<file path="src/rtl/io_uart_pkg.sv">
// Shared types for the UART IO port: FSM state encodings and framing constants.
package io_uart_pkg;

  localparam int DATA_BITS = 8;

  typedef enum logic [1:0] {
    RX_IDLE,
    RX_START,
    RX_DATA,
    RX_STOP
  } rx_state_t;

  typedef enum logic [1:0] {
    TX_IDLE,
    TX_START,
    TX_DATA,
    TX_STOP
  } tx_state_t;

endpackage

</file>
<file path="src/rtl/byte_fifo.sv">
// Small synchronous FIFO with a combinational head output (zero when empty).
// A push into a full FIFO only succeeds when a pop happens in the same cycle.
module byte_fifo
  import io_uart_pkg::*;
#(
  parameter int FIFO_AW = 4,
  parameter int WIDTH   = DATA_BITS
) (
  input  logic             clk,
  input  logic             rstn,
  input  logic             push,
  input  logic [WIDTH-1:0] din,
  input  logic             pop,
  output logic [WIDTH-1:0] dout,
  output logic             empty,
  output logic             full
);

  localparam int DEPTH = 1 << FIFO_AW;

  logic [WIDTH-1:0]   mem [DEPTH];
  logic [FIFO_AW-1:0] wr_ptr;
  logic [FIFO_AW-1:0] rd_ptr;
  logic [FIFO_AW:0]   count;
  logic               do_push;
  logic               do_pop;

  assign empty   = (count == '0);
  assign full    = (count == (FIFO_AW+1)'(DEPTH));
  assign do_pop  = pop && !empty;
  assign do_push = push && (!full || do_pop);
  assign dout    = empty ? '0 : mem[rd_ptr];

  // Storage array: written on accepted pushes, no reset needed.
  always_ff @(posedge clk) begin
    if (do_push) mem[wr_ptr] <= din;
  end

  // Pointer and occupancy bookkeeping.
  always_ff @(posedge clk or negedge rstn) begin
    if (!rstn) begin
      wr_ptr <= '0;
      rd_ptr <= '0;
      count  <= '0;
    end else begin
      if (do_push) wr_ptr <= wr_ptr + FIFO_AW'(1);
      if (do_pop)  rd_ptr <= rd_ptr + FIFO_AW'(1);
      count <= count + (FIFO_AW+1)'(do_push) - (FIFO_AW+1)'(do_pop);
    end
  end

endmodule

</file>
<file path="src/rtl/io_uart_port.sv">
// Core-side byte IO responder bridging to an 8N1 UART (LSB first).
//
// RX FSM
//   state    | meaning
//   RX_IDLE  | waiting for a synced 1->0 edge on rxd
//   RX_START | half-bit wait, then confirm start bit (else glitch)
//   RX_DATA  | sampling 8 data bits at bit centres
//   RX_STOP  | sampling stop bit; push byte or flag framing error
// TX FSM
//   state    | meaning
//   TX_IDLE  | txd high; pops the next byte as soon as one is queued
//   TX_START | driving start bit (0) for one bit time
//   TX_DATA  | shifting out 8 data bits, one bit time each
//   TX_STOP  | driving stop bit (1) for one bit time
module io_uart_port
  import io_uart_pkg::*;
#(
  parameter int CLK_PER_BIT = 868,
  parameter int FIFO_AW     = 4
) (
  input  logic       clk,
  input  logic       rstn,
  input  logic       io_in_rdy,
  output logic       io_in_vld,
  output logic [7:0] io_in_data,
  input  logic       io_out_vld,
  input  logic [7:0] io_out_data,
  output logic       io_out_rdy,
  input  logic       uart_rxd,
  output logic       uart_txd,
  input  logic       err_clr,
  output logic       rx_overrun,
  output logic       rx_frame_err
);

  localparam int CW = $clog2(CLK_PER_BIT) + 1;
  localparam logic [CW-1:0] BIT_TICKS  = CW'(CLK_PER_BIT);
  localparam logic [CW-1:0] HALF_TICKS = CW'(CLK_PER_BIT / 2);
  localparam logic [2:0]    LAST_BIT   = 3'(DATA_BITS - 1);

  // FIFO interfaces
  logic                 rx_push, rx_pop, rx_empty, rx_full;
  logic [DATA_BITS-1:0] rx_dout;
  logic                 tx_push, tx_pop, tx_empty, tx_full;
  logic [DATA_BITS-1:0] tx_dout;
  logic                 out_en;

  // RX datapath
  logic                 rx_meta, rx_s, rx_prev;
  rx_state_t            rx_state;
  logic [CW-1:0]        rx_cnt;
  logic [2:0]           rx_bit;
  logic [DATA_BITS-1:0] rx_shift;
  logic                 rx_tick, rx_stop_ok, rx_ovr_set, rx_fe_set;

  // TX datapath
  tx_state_t            tx_state;
  logic [CW-1:0]        tx_cnt;
  logic [2:0]           tx_bit;
  logic [DATA_BITS-1:0] tx_shift;
  logic                 tx_tick, txd;

  assign io_in_vld  = !rx_empty;
  assign io_in_data = rx_dout;
  assign rx_pop     = io_in_rdy && !rx_empty;
  assign io_out_rdy = out_en && !tx_full;
  assign tx_push    = io_out_vld && io_out_rdy;
  assign uart_txd   = txd;

  assign rx_tick    = (rx_cnt <= CW'(1));
  assign rx_stop_ok = (rx_state == RX_STOP) && rx_tick && rx_s;
  assign rx_push    = rx_stop_ok;
  assign rx_ovr_set = rx_stop_ok && rx_full && !rx_pop;
  assign rx_fe_set  = (rx_state == RX_STOP) && rx_tick && !rx_s;

  assign tx_tick    = (tx_cnt <= CW'(1));
  assign tx_pop     = (tx_state == TX_IDLE) && !tx_empty;

  byte_fifo #(.FIFO_AW(FIFO_AW), .WIDTH(DATA_BITS)) u_rx_fifo (
    .clk(clk), .rstn(rstn), .push(rx_push), .din(rx_shift),
    .pop(rx_pop), .dout(rx_dout), .empty(rx_empty), .full(rx_full)
  );

  byte_fifo #(.FIFO_AW(FIFO_AW), .WIDTH(DATA_BITS)) u_tx_fifo (
    .clk(clk), .rstn(rstn), .push(tx_push), .din(io_out_data),
    .pop(tx_pop), .dout(tx_dout), .empty(tx_empty), .full(tx_full)
  );

  // Hold off io_out_rdy until the first edge after reset release.
  always_ff @(posedge clk or negedge rstn) begin
    if (!rstn) out_en <= 1'b0;
    else       out_en <= 1'b1;
  end

  // Two-flop synchronizer plus edge-detect history for rxd (idle-high).
  always_ff @(posedge clk or negedge rstn) begin
    if (!rstn) begin
      rx_meta <= 1'b1;
      rx_s    <= 1'b1;
      rx_prev <= 1'b1;
    end else begin
      rx_meta <= uart_rxd;
      rx_s    <= rx_meta;
      rx_prev <= rx_s;
    end
  end

  // Receiver: start detect, centre sampling, stop check.
  always_ff @(posedge clk or negedge rstn) begin
    if (!rstn) begin
      rx_state <= RX_IDLE;
      rx_cnt   <= '0;
      rx_bit   <= '0;
      rx_shift <= '0;
    end else begin
      case (rx_state)
        RX_IDLE: begin
          if (rx_prev && !rx_s) begin
            rx_cnt   <= HALF_TICKS;
            rx_state <= RX_START;
          end
        end
        RX_START: begin
          if (rx_tick) begin
            if (!rx_s) begin
              rx_bit   <= '0;
              rx_cnt   <= BIT_TICKS;
              rx_state <= RX_DATA;
            end else begin
              rx_state <= RX_IDLE;
            end
          end else begin
            rx_cnt <= rx_cnt - CW'(1);
          end
        end
        RX_DATA: begin
          if (rx_tick) begin
            rx_shift <= {rx_s, rx_shift[DATA_BITS-1:1]};
            rx_cnt   <= BIT_TICKS;
            if (rx_bit == LAST_BIT) rx_state <= RX_STOP;
            else                    rx_bit   <= rx_bit + 3'd1;
          end else begin
            rx_cnt <= rx_cnt - CW'(1);
          end
        end
        RX_STOP: begin
          if (rx_tick) begin
            rx_cnt   <= '0;
            rx_state <= RX_IDLE;
          end else begin
            rx_cnt <= rx_cnt - CW'(1);
          end
        end
      endcase
    end
  end

  // Sticky error flags; a set in the same cycle as a clear wins.
  always_ff @(posedge clk or negedge rstn) begin
    if (!rstn) begin
      rx_overrun   <= 1'b0;
      rx_frame_err <= 1'b0;
    end else begin
      rx_overrun   <= rx_ovr_set | (rx_overrun & ~err_clr);
      rx_frame_err <= rx_fe_set | (rx_frame_err & ~err_clr);
    end
  end

  // Transmitter: registered txd, one bit time per START/DATA/STOP bit.
  always_ff @(posedge clk or negedge rstn) begin
    if (!rstn) begin
      tx_state <= TX_IDLE;
      tx_cnt   <= '0;
      tx_bit   <= '0;
      tx_shift <= '0;
      txd      <= 1'b1;
    end else begin
      case (tx_state)
        TX_IDLE: begin
          if (!tx_empty) begin
            tx_shift <= tx_dout;
            txd      <= 1'b0;
            tx_cnt   <= BIT_TICKS;
            tx_state <= TX_START;
          end
        end
        TX_START: begin
          if (tx_tick) begin
            txd      <= tx_shift[0];
            tx_shift <= {1'b0, tx_shift[DATA_BITS-1:1]};
            tx_bit   <= '0;
            tx_cnt   <= BIT_TICKS;
            tx_state <= TX_DATA;
          end else begin
            tx_cnt <= tx_cnt - CW'(1);
          end
        end
        TX_DATA: begin
          if (tx_tick) begin
            tx_cnt <= BIT_TICKS;
            if (tx_bit == LAST_BIT) begin
              txd      <= 1'b1;
              tx_state <= TX_STOP;
            end else begin
              tx_bit   <= tx_bit + 3'd1;
              txd      <= tx_shift[0];
              tx_shift <= {1'b0, tx_shift[DATA_BITS-1:1]};
            end
          end else begin
            tx_cnt <= tx_cnt - CW'(1);
          end
        end
        TX_STOP: begin
          if (tx_tick) tx_state <= TX_IDLE;
          else         tx_cnt   <= tx_cnt - CW'(1);
        end
      endcase
    end
  end

endmodule

</file>
<file path="config.mk">
export PLATFORM = ihp-sg13g2
export DESIGN_NAME = io_uart_port
export DESIGN_NICKNAME = d
export VERILOG_FILES = /design/src/rtl/io_uart_pkg.sv /design/src/rtl/byte_fifo.sv /design/src/rtl/io_uart_port.sv
export SDC_FILE = /design/constraint.sdc
export NUM_CORES = 1
export LEC_CHECK = 0
export ABC_AREA = 1
export ABC_CLOCK_PERIOD_IN_PS = 3180
export CAP_MARGIN = 20
export CORE_MARGIN = 17
export CORE_UTILIZATION = 55
export CTS_BUF_LIST = sg13g2_buf_4 sg13g2_buf_8
export CTS_CLUSTER_DIAMETER = 200
export DETAILED_ROUTE_END_ITERATION = 6
export DONT_BUFFER_PORTS = 1
export PLACE_DENSITY = 0.84
export RECOVER_POWER = 50
export SYNTH_ARGS = -nofsm -noshare
export SYNTH_HDL_FRONTEND = slang
export SYNTH_SLANG_ARGS = --single-unit
</file>
<file path="constraint.sdc">
create_clock -name clk -period 3.18 [get_ports clk]
set_input_delay 0.159 -clock clk [delete_from_list [all_inputs] [get_ports clk]]
set_output_delay 0.159 -clock clk [all_outputs]
set_load 0.05 [all_outputs]
</file>
==> results.cfg, run 1 <==
[run_status]
status = finished with violations
violations = hold timing

[timing]
fin_tns_setup_ns = 0
hold_slack_ns = -0.01307
fin_crit_ns = 2.204
finalMaxSlewViolations = 0
slew_headroom_pct = 74.32
worst_pin_slew_ns = 0.6438
fin_ws_ns = 0.9760
finalSetupViolations = 0
hold_viol = 11
skew_ns = 0.01107
rsz0062_at_grt = no
max_freq_mhz = 453.7
drv_fanout = 0
period_share_pct = 69.31

[final_layout]
area_growth_pct = 10.75
drive_gt1_share_pct = 3.284
fin_cells = 2162
final_net_count = 2171
antenna_cells = 0

[drt]
wl_um = 52520
viasPerCell = 6.137
vias = 13268
wl_per_cell_um = 24.29
first_pass_iters = 5
final_antenna_net_count = 0
drc_errors = 0
drtIter0Drc = 837

[pwr]
totalPowerFinal_mw = 11.69
leakage_nw = 1401
p_per_area_nw_per_um2 = 361.2
vdd_ir_drop_max_mv = 6.972

[critical_path]
crit_slowest_cell = a21oi_1
cp-startpoint = u_rx_fifo.rd_ptr[0]
timing.rr.start = u_tx_fifo.count[2]
critPathMaxStageDelay_ns = 0.43
critPathBufInv = 4
crit_required_ns = 3.02
cp_cell_sequence = buf_1 > buf_1 > buf_1 > buf_1 > nand2b_1 > nand3_1 > nand3_1 > nand3_1 > a21oi_1
critPathMaxFanout = 8
end_kind = output port
critPathTopFamily = buffers and inverters
start_kind = flop
worstPathArrival_ns = 2.04
critical_path_class = reg -> out
cp_common_cell = buf_1

[yosys]
ys_top_cells_by_area = dfrbpq_1 57%, o21ai_1 9.9%, nand2_1 9.3%
netlist.area_leader.share_pct = 56.50
avgSynthCellArea_um2 = 16.18
ys_warn_count = 1
synth_top_cell_by_area = dfrbpq_1
synth_cell_types = 33
synth_area_um2 = 29220
syn_inst = 1806
ys_ff_latch = 337
yosysSeqAreaShare_pct = 56.50

[placement]
place_inst = 2097
place_congestion = 0.4623
io_buffer_count = 0
dp_hpwl_um = 38910
place_ws_ns = 1.185

[floorplan]
die_w_um = 264.5
die_h_um = 264.5
dieArea_um2 = 69960
rows = 60
ios = 27
core_um2 = 52150
n_tap_cell = 0
start_util_pct = 56.03

[global_route]
overflow = 0
grt_antenna_before_repair = 0
first_global_vias = 13051
grt_pass1_wl_um = 84080
track_usage_pct = 9.835
grt_max_degree = 82

[min_path]
min_path_type = in -> async

[clocking]
cts_buffers = 52
clk_latency_ns = 0.29
cts_root_buf = buf_8
clockBufferDepth = 3
clkSlewWorstSetupHoldPaths_ns = 0.03
clock-sinks = 337
ctsHtreeMaxLevel = 3
tritoncts = built

[run]
maxCapViolCount = 0
[through the flow]
stage / util [%] / hold WS (ns) / area, µm²
after CTS: 62.13 / 0.0006632 / 32400
after global placement: 59.38 / 0.1911 / 30960
after global routing: 62.06 / 0.008611 / 32360
after detailed placement: 59.38 / 0.1880 / 30960
final: 62.06 / -0.01307 / 32360
after floorplan: - / 0.1836 / 31080
[logic make-up (layout without fill, tap and decap cells)]
group	count (synthesis)	after routing	synth area share [%]
AOI/OAI and AO/OA	439	439	13.91
DFF	337	337	56.50
and+or+nand+nor	781	781	22.08
other	1	257	0.02484
xor gates and xnor gates	26	26	1.292
buffers and inverters	222	322	6.191
[what timing repair did]
action                                 in CTS  in global routing
gates resized for setup                     0                  0
hold buffers                                4                  2
setup buffers                               0                  0
endpoints found under the hold margin       5                  5
[worst reg2reg max path, stage delays in order (launching register included)]
cell and delay, ns:
dfrbpq_1 0.24, nor3_1 0.08, nand3_1 0.06, and3_1 0.18, inv_1 0.11, nor3_1 0.51
nand2_1 0.35, buf_1 0.18, buf_1 0.17, o21ai_1 0.13
[worst paths after layout]
check | endpoint | slack (ns) | depth (start not counted)
setup / recovery | io_in_data[4] | 0.98 | 9
hold reg to reg | rx_s | 0.20 | 0
hold / removal | rx_cnt[10] | -0.01 | 0
setup reg to reg | u_tx_fifo.mem[7][1] | 1.02 | 9
max in group asynchronous | rx_cnt[9] | 2.69 | 1
min in group clk | u_tx_fifo.mem[5][3] | 0.03 | 2
[Yosys cell counts]
cell type    n
xor2_1       8
buf_4       25
dfrbpq_1   337
nand3_1    180
nand3b_1     5
and3_1       5
buf_2       21
nand4_1      4
nor4_2       1
nor4_1       5
nor3_2       4
buf_1       65
nor3_1       8
nand2_1    375
nor2_1      46
inv_2        6
xnor2_1     18
or2_1        1
nor2b_2      1
nand2b_1   115
nor2_2       7
a22oi_1     32
and2_1       4
o21ai_1    319
buf_8        9
a221oi_1     2
a21oi_1     82
inv_1       95
nor2b_1     10
nand2_2     10
inv_4        1
tiehi        1
a21o_1       4
[routing by layer]
metal / global-route usage, % / wire length, µm
Metal2: 25.30 / 27770
Metal5: 0 / 15
Metal3: 14.78 / 21990
Metal4: 0.3509 / 2747
[state kept, by name, indices dropped and copies added (netlist names), 2 cells and up]
| signal | cells |
|---|---|
| u_tx_fifo.mem | 128 |
| u_rx_fifo.mem | 128 |
| u_tx_fifo.rd_ptr | 4 |
| tx_state | 2 |
| rx_state | 2 |
| u_rx_fifo.wr_ptr | 4 |
| rx_cnt | 11 |
| tx_bit | 3 |
| rx_shift | 8 |
| tx_cnt | 11 |
| rx_bit | 3 |
| u_tx_fifo.wr_ptr | 4 |
| tx_shift | 8 |
| u_rx_fifo.rd_ptr | 4 |
| u_rx_fifo.count | 5 |
| u_tx_fifo.count | 5 |
[area by class of cell]
| class | instances | area (µm²) |
|---|---|---|
| Clock buffer | 57 | 1344 |
| Clock inverter | 2 | 23.59 |
| Fill cell | 2609 | 19790 |
| Inverter | 102 | 566.1 |
| Multi-Input combinational cell | 1246 | 10830 |
| Sequential cell | 337 | 16510 |
| Tie cell | 257 | 1865 |
| Timing Repair Buffer | 161 | 1223 |
[power by group]
group / switching, mW / internal (mW)
Clock: 1.06 / 1.33
Sequential: 0.368 / 6.88
Combinational: 1.33 / 0.733
[placed cells by master, fill, tap and decap left out]
| cell type | count |
|---|---|
| nand2_1 | 382 |
| dfrbpq_1 | 337 |
| o21ai_1 | 319 |
| tiehi | 257 |
| nand3_1 | 180 |
| buf_1 | 155 |
| nand2b_1 | 115 |
| inv_1 | 99 |
| a21oi_1 | 82 |
| buf_8 | 57 |
| nor2_1 | 48 |
| a22oi_1 | 32 |
| xnor2_1 | 18 |
| nor3_1 | 12 |
| nor2b_1 | 11 |
| xor2_1 | 8 |
| dlygate4sd3_1 | 6 |
| nor2_2 | 5 |
| nand3b_1 | 5 |
| and3_1 | 5 |
| nor4_1 | 5 |
| a21o_1 | 4 |
| nand4_1 | 4 |
| and2_1 | 4 |
| nand2_2 | 3 |
| inv_2 | 3 |
| a221oi_1 | 2 |
| inv_4 | 1 |
| nor4_2 | 1 |
| or2_1 | 1 |
| inv_8 | 1 |
Power figures use the tool's default switching activity.
==> inputs of run 2 (changes only) <==
Settings changed: ABC_AREA 1 to 0, ABC_CLOCK_PERIOD_IN_PS 3180 to 2060.
Clock period 3.18 ns to 2.06 ns, I/O delays scaled along.
==> run 2 against run 1 <==
Net effect:
- the flow still finishes with violations (hold timing)
- setup slack got worse by 0.71 ns
- clock skew is 0.0038 ns higher
- largest cell class unchanged
- sequential share of layout area is 0.35 points higher
- sequential power up 54%
- synthesized cell count decreased by 34%
- design area decreased by 0.68%
- synthesized area decreased by 0.49%
- count of clock-buffer cells in the layout unchanged
- non-clock buffer count down 43
- total power rose by 51%
- sequential cell count is the same
- core utilization fell by 0.29 points
==> results.cfg, run 2 <==
[timing]
hold_slack_ns = -0.06124
slew_headroom_pct = 72.08
period_share_pct = 87.29
worst_pin_slew_ns = 0.7000
fin_ws_ns = 0.2618
hold_viol = 67
max_freq_mhz = 556.1
finalMaxSlewViolations = 0
skew_ns = 0.01488
finalSetupViolations = 0
fin_tns_setup_ns = 0
rsz0062_at_grt = no
drv_fanout = 0
fin_crit_ns = 1.798

[pwr]
intPower_mw = 14.48
vdd_ir_drop_max_mv = 8.903
p_per_area_nw_per_um2 = 547.4
p_sw_mw = 3.116
p_clk_share_pct = 20.8
comb_power_share_pct = 15.6
power_frac_seq_pct = 63.6
leakage_nw = 1456
swShare_pct = 17.71

[final_layout]
drive_gt1_share_pct = 4.539
area_growth_pct = 10.54
finish.instance_area_um2 = 32140
layout_commonest_cell = dfrbpq_1
most-common-layout-cells = 337 x dfrbpq_1, 277 x mux2_1, 257 x tiehi
seq_area_um2 = 16510
reg_top3 = u_rx_fifo.mem: 128 flops, u_tx_fifo.mem: 128 flops
fillCellCount = 2350
final_net_count = 1507
multi_input_area_um2 = 11230

[critical_path]
timing.rr.start = rx_cnt[4]
start_kind = flop
ff2ff_path_depth = 6
critical_path_class = reg -> out
cp-startpoint = u_rx_fifo.rd_ptr[0]
worstPathArrival_ns = 1.70
critPathMaxFanout = 8
crit_end = io_in_data[4]
end_kind = output port
crit_required_ns = 1.96
regToRegSetupSlack_ns = 0.32
reg2reg_to = u_rx_fifo.mem[1][6]

[placement]
place_ws_ns = 0.3370
dp_hpwl_um = 32220
place_area_um2 = 30390
io_buffer_count = 0
place_congestion = 0.4578

[yosys]
netlist.area_leader.share_pct = 56.78
syn_inst = 1200
synth_most_common_cell = dfrbpq_1
avgSynthCellArea_um2 = 24.23
yosysSeqAreaShare_pct = 56.78
synth_cell_types = 34
synth_area_um2 = 29080
ys_ff_latch = 337
synth_top_flop_cell = dfrbpq_1
ys_top_cells_by_area = dfrbpq_1 57%, mux2_1 17%, mux4_1 9.4%
ys_warn_count = 1
synth_top_cell_by_area = dfrbpq_1
synth_commonest_cells = 337 x dfrbpq_1, 277 x mux2_1, 90 x buf_1, 72 x mux4_1, 41 x nand2_1

[global_route]
grt_antenna_before_repair = 1
grt_pass1_wl_um = 70660
grt_max_degree = 71
track_usage_pct = 8.377
overflow = 0
first_global_vias = 10184

[floorplan]
start_util_pct = 55.88
ios = 27
die_h_um = 263.9
dieArea_um2 = 69660
rows = 60
n_tap_cell = 0
die_w_um = 263.9
core_um2 = 52040

[clocking]
cts_buffers = 52
tritoncts = built
cts_resized = 0
clkSlewWorstSetupHoldPaths_ns = 0.03
clk_latency_ns = 0.30
cts_root_buf = buf_8
clockBufferDepth = 3
ctsHtreeMaxLevel = 3
clock-sinks = 337

[run_status]
status = finished with violations
violations = hold timing

[run]
maxCapViolCount = 0

[drt]
drtIter0Drc = 452
final_antenna_net_count = 0
vias = 9540
drc_errors = 0
first_pass_iters = 5
wl_per_cell_um = 29.97
wl_um = 44930
viasPerCell = 6.364

[min_path]
min_path_type = in -> async
==> run 2: worst min-delay path by stage <==
| stage | from | end | slack [ns] | cells after the start |
|---|---|---|---|---|
| final | rstn | rx_meta | -0.06 | 0 |
| after global routing | rstn | rx_s | 0.001 | 0 |
| after floorplan | uart_rxd | rx_meta | 0.15 | 1 |
| after detailed placement | uart_rxd | rx_meta | 0.17 | 1 |
| after CTS | rstn | rx_meta | 0.003 | 0 |
| after global placement | uart_rxd | rx_meta | 0.17 | 1 |
==> run 2: cell families after synthesis <==
group / share of synthesized area, %
multiplexers: 26.72
flip-flops: 56.78
AND/OR/NAND/NOR: 6.927
buffers and inverters: 4.506
AO/OA/AOI/OAI: 3.641
XOR/XNOR: 1.398
other: 0.02496
==> run 2: critical path: stages, from the launching register on <==
cell and delay [ns]:
dfrbpq_1 0.37, buf_1 0.31, mux4_1 0.32, mux4_1 0.22, and2_1 0.20
==> run 2: stage by stage <==
| step | power [mW] | utilization, % | std cells |
|---|---|---|---|
| after floorplan | 13.48 | - | 1456 |
| after global placement | 13.83 | 58.40 | 1403 |
| after detailed placement | 13.95 | 58.40 | 1403 |
| after CTS | 17.60 | 61.50 | 1477 |
| after global routing | 18.12 | 61.76 | 1499 |
| final | 17.59 | 61.76 | 1499 |
==> run 2: power by group through the flow <==
stage | sequential (mW) | clock (mW) | combinational [mW]
6_report | 11.2 | 3.66 | 2.74
5_1_grt | 11.3 | 3.91 | 2.92
4_1_cts | 11.2 | 3.68 | 2.73
3_5_place_dp | 11.3 | 0 | 2.67
3_3_place_gp | 11.2 | 0 | 2.60
2_1_floorplan | 11.0 | 0 | 2.52
==> run 2: repair_timing <==
action                                 in CTS  in global routing
hold buffers                               15                  0
setup buffers                               0                  0
endpoints found under the hold margin     145                  0
==> run 2: area by class of cell <==
class / count / area share, %
clock inverters: 2 / 0.07339
inverters: 26 / 0.4403
flip-flops and latches: 337 / 51.37
tie cells: 257 / 5.803
repair buffers: 118 / 3.178
diodes: 1 / 0.01694
clock buffers: 57 / 4.183
multi-input cells: 701 / 34.94
==> run 2: per-layer routing <==
layer / up-vias / track usage, % / wire length, µm
Metal3: 164 / 13.02 / 19320
Metal2: 4378 / 21.24 / 24580
Metal5: - / 0 / 22
Metal4: 5 / 0.08036 / 1011
Metal1: 4993 / - / -
==> inputs of run 3 (changes only) <==
Settings changed: CTS_BUF_LIST sg13g2_buf_4 sg13g2_buf_8 to sg13g2_buf_16.
==> run 3 against run 2 <==
Net effect:
- the flow still finishes with violations (hold timing)
- sequential power hardly changed
- critical endpoint is now u_rx_fifo.mem[2][4]
- via count grew 1.4%
- setup slack lost 0.039 ns
- clock skew fell by 0.0069 ns
==> results.cfg, run 3 (same netlist as run 2, synthesis figures left out) <==
[run_status]
status = finished with violations
violations = hold timing

[timing]
fin_crit_ns = 1.837
finalSetupViolations = 0
period_share_pct = 89.20
drv_fanout = 0
finalMaxSlewViolations = 0
slew_headroom_pct = 71.08
hold_viol = 53
max_freq_mhz = 544.2
fin_ws_ns = 0.2226
fin_tns_setup_ns = 0
skew_ns = 0.007979
worst_pin_slew_ns = 0.7252
rsz0062_at_grt = no
hold_slack_ns = -0.04365

[global_route]
grt_pass1_wl_um = 72910
grt_max_degree = 67
overflow = 0
track_usage_pct = 8.731
grt_antenna_before_repair = 0
first_global_vias = 10246

[clocking]
cts_root_buf = buf_16
clockBufferDepth = 3
cts_resized = 0
clkSlewWorstSetupHoldPaths_ns = 0.03
tritoncts = built
ctsHtreeMaxLevel = 3
cts_buffers = 52
post-cts-setup-buffers = 0
clock-sinks = 337
clk_latency_ns = 0.27

[drt]
drc_errors = 0
viasPerCell = 6.441
drtIter0Drc = 459
route.metal4.wl_um = 919
wl_per_cell_um = 31.35
first_pass_iters = 4
route.metal3.wl_um = 19750
vias = 9674
wl_um = 47080
wl_metal2_um = 26420
final_antenna_net_count = 0

[critical_path]
crit_slowest_cell = nor4_1
end_kind = flop
cp_common_cell = nand2_1
cp_cell_sequence = nor3_1 > nand2_1 > nor4_1 > nand2_1 > buf_1 > mux2_1
timing.rr.start = rx_cnt[4]
critical_path_class = reg -> reg
worstPathArrival_ns = 1.99
critPathMaxStageDelay_ns = 0.44
cp-startpoint = rx_cnt[4]
crit_required_ns = 2.21
regToRegSetupSlack_ns = 0.22
reg2reg_to = u_rx_fifo.mem[2][4]
ff2ff_path_depth = 6
critPathMaxFanout = 8
start_kind = flop

[final_layout]
reg_top3 = u_rx_fifo.mem: 128 flops, u_tx_fifo.mem: 128 flops
fin_cells = 1502
antenna_cells = 0
layout_commonest_cell = dfrbpq_1
finish.instance_area_um2 = 33450
drive_gt1_share_pct = 4.527
area_growth_pct = 15.05
most-common-layout-cells = 337 x dfrbpq_1, 277 x mux2_1, 257 x tiehi
final_net_count = 1511

[floorplan]
start_util_pct = 55.88
core_um2 = 52040
ios = 27
rows = 60
die_h_um = 263.9
die_w_um = 263.9
n_tap_cell = 0
dieArea_um2 = 69660

[pwr]
leakage_nw = 1424
totalPowerFinal_mw = 20.04
p_per_area_nw_per_um2 = 599.2
vdd_ir_drop_max_mv = 10.95

[placement]
place_inst = 1403
place_ws_ns = 0.3370
place_congestion = 0.4578
io_buffer_count = 0
dp_hpwl_um = 32220
place_area_um2 = 30390

[min_path]
min_path_type = in -> async

[run]
maxCapViolCount = 0
run 3: changes by cell type in the layout (fill, tap and decap cells not counted):
cell,delta
antennanp,-1
buf_16,+58
inv_8,-1
buf_1,+2
buf_8,-57
dlygate4sd3_1,+2
run 3: layout make-up:
cell class                 instances  area, µm²
tie                              257       1865
clock buffer                      58       2631
fill                            2212      18590
timing repair buffer             122       1069
clock inverter                     1      5.443
multi-input combinational        701      11230
inverter                          26      141.5
sequential                       337      16510
run 3: power by group:
part / switching (mW) / internal, mW
Combinational: 0.944 / 1.83
Clock: 1.95 / 4.09
Sequential: 0.599 / 10.6
run 3: per-layer routing:
| metal | track usage [%] | vias up | part of all wire [%] |
|---|---|---|---|
| Metal5 | 0 | - | 0 |
| Metal2 | 22.54 | 4513 | 56 |
| Metal4 | 0.07417 | 0 | 2.0 |
| Metal1 | - | 4998 | - |
| Metal3 | 13.26 | 163 | 42 |
run 3: critical path: cells and delay by family (launching register included):
family                 cells  cell delay (ns)
multiplexers               1             0.19
buffers and inverters      1             0.26
AND/OR/NAND/NOR            4             1.04
flip-flops                 1             0.24
run 3: how the worst max path moves through the flow:
stage                                end  cells past startpoint
floorplan           u_rx_fifo.mem[15][0]                      9
global placement     u_rx_fifo.mem[1][1]                      6
detailed placement   u_rx_fifo.mem[2][4]                      6
CTS                        io_in_data[4]                      4
global route         u_rx_fifo.mem[2][4]                      6
finish               u_rx_fifo.mem[2][4]                      6
run 3: through the flow:
step / util (%) / hold slack (ns)
after global routing: 64.28 / 0.0009261
after global placement: 58.40 / 0.1719
final: 64.28 / -0.04365
after detailed placement: 58.40 / 0.1701
after CTS: 63.94 / 0.01883
after floorplan: - / 0.1538
run 3: what timing repair did:
item,in CTS,in global routing
setup endpoints to repair,0,0
hold buffers,15,2
endpoints found under the hold margin,140,6
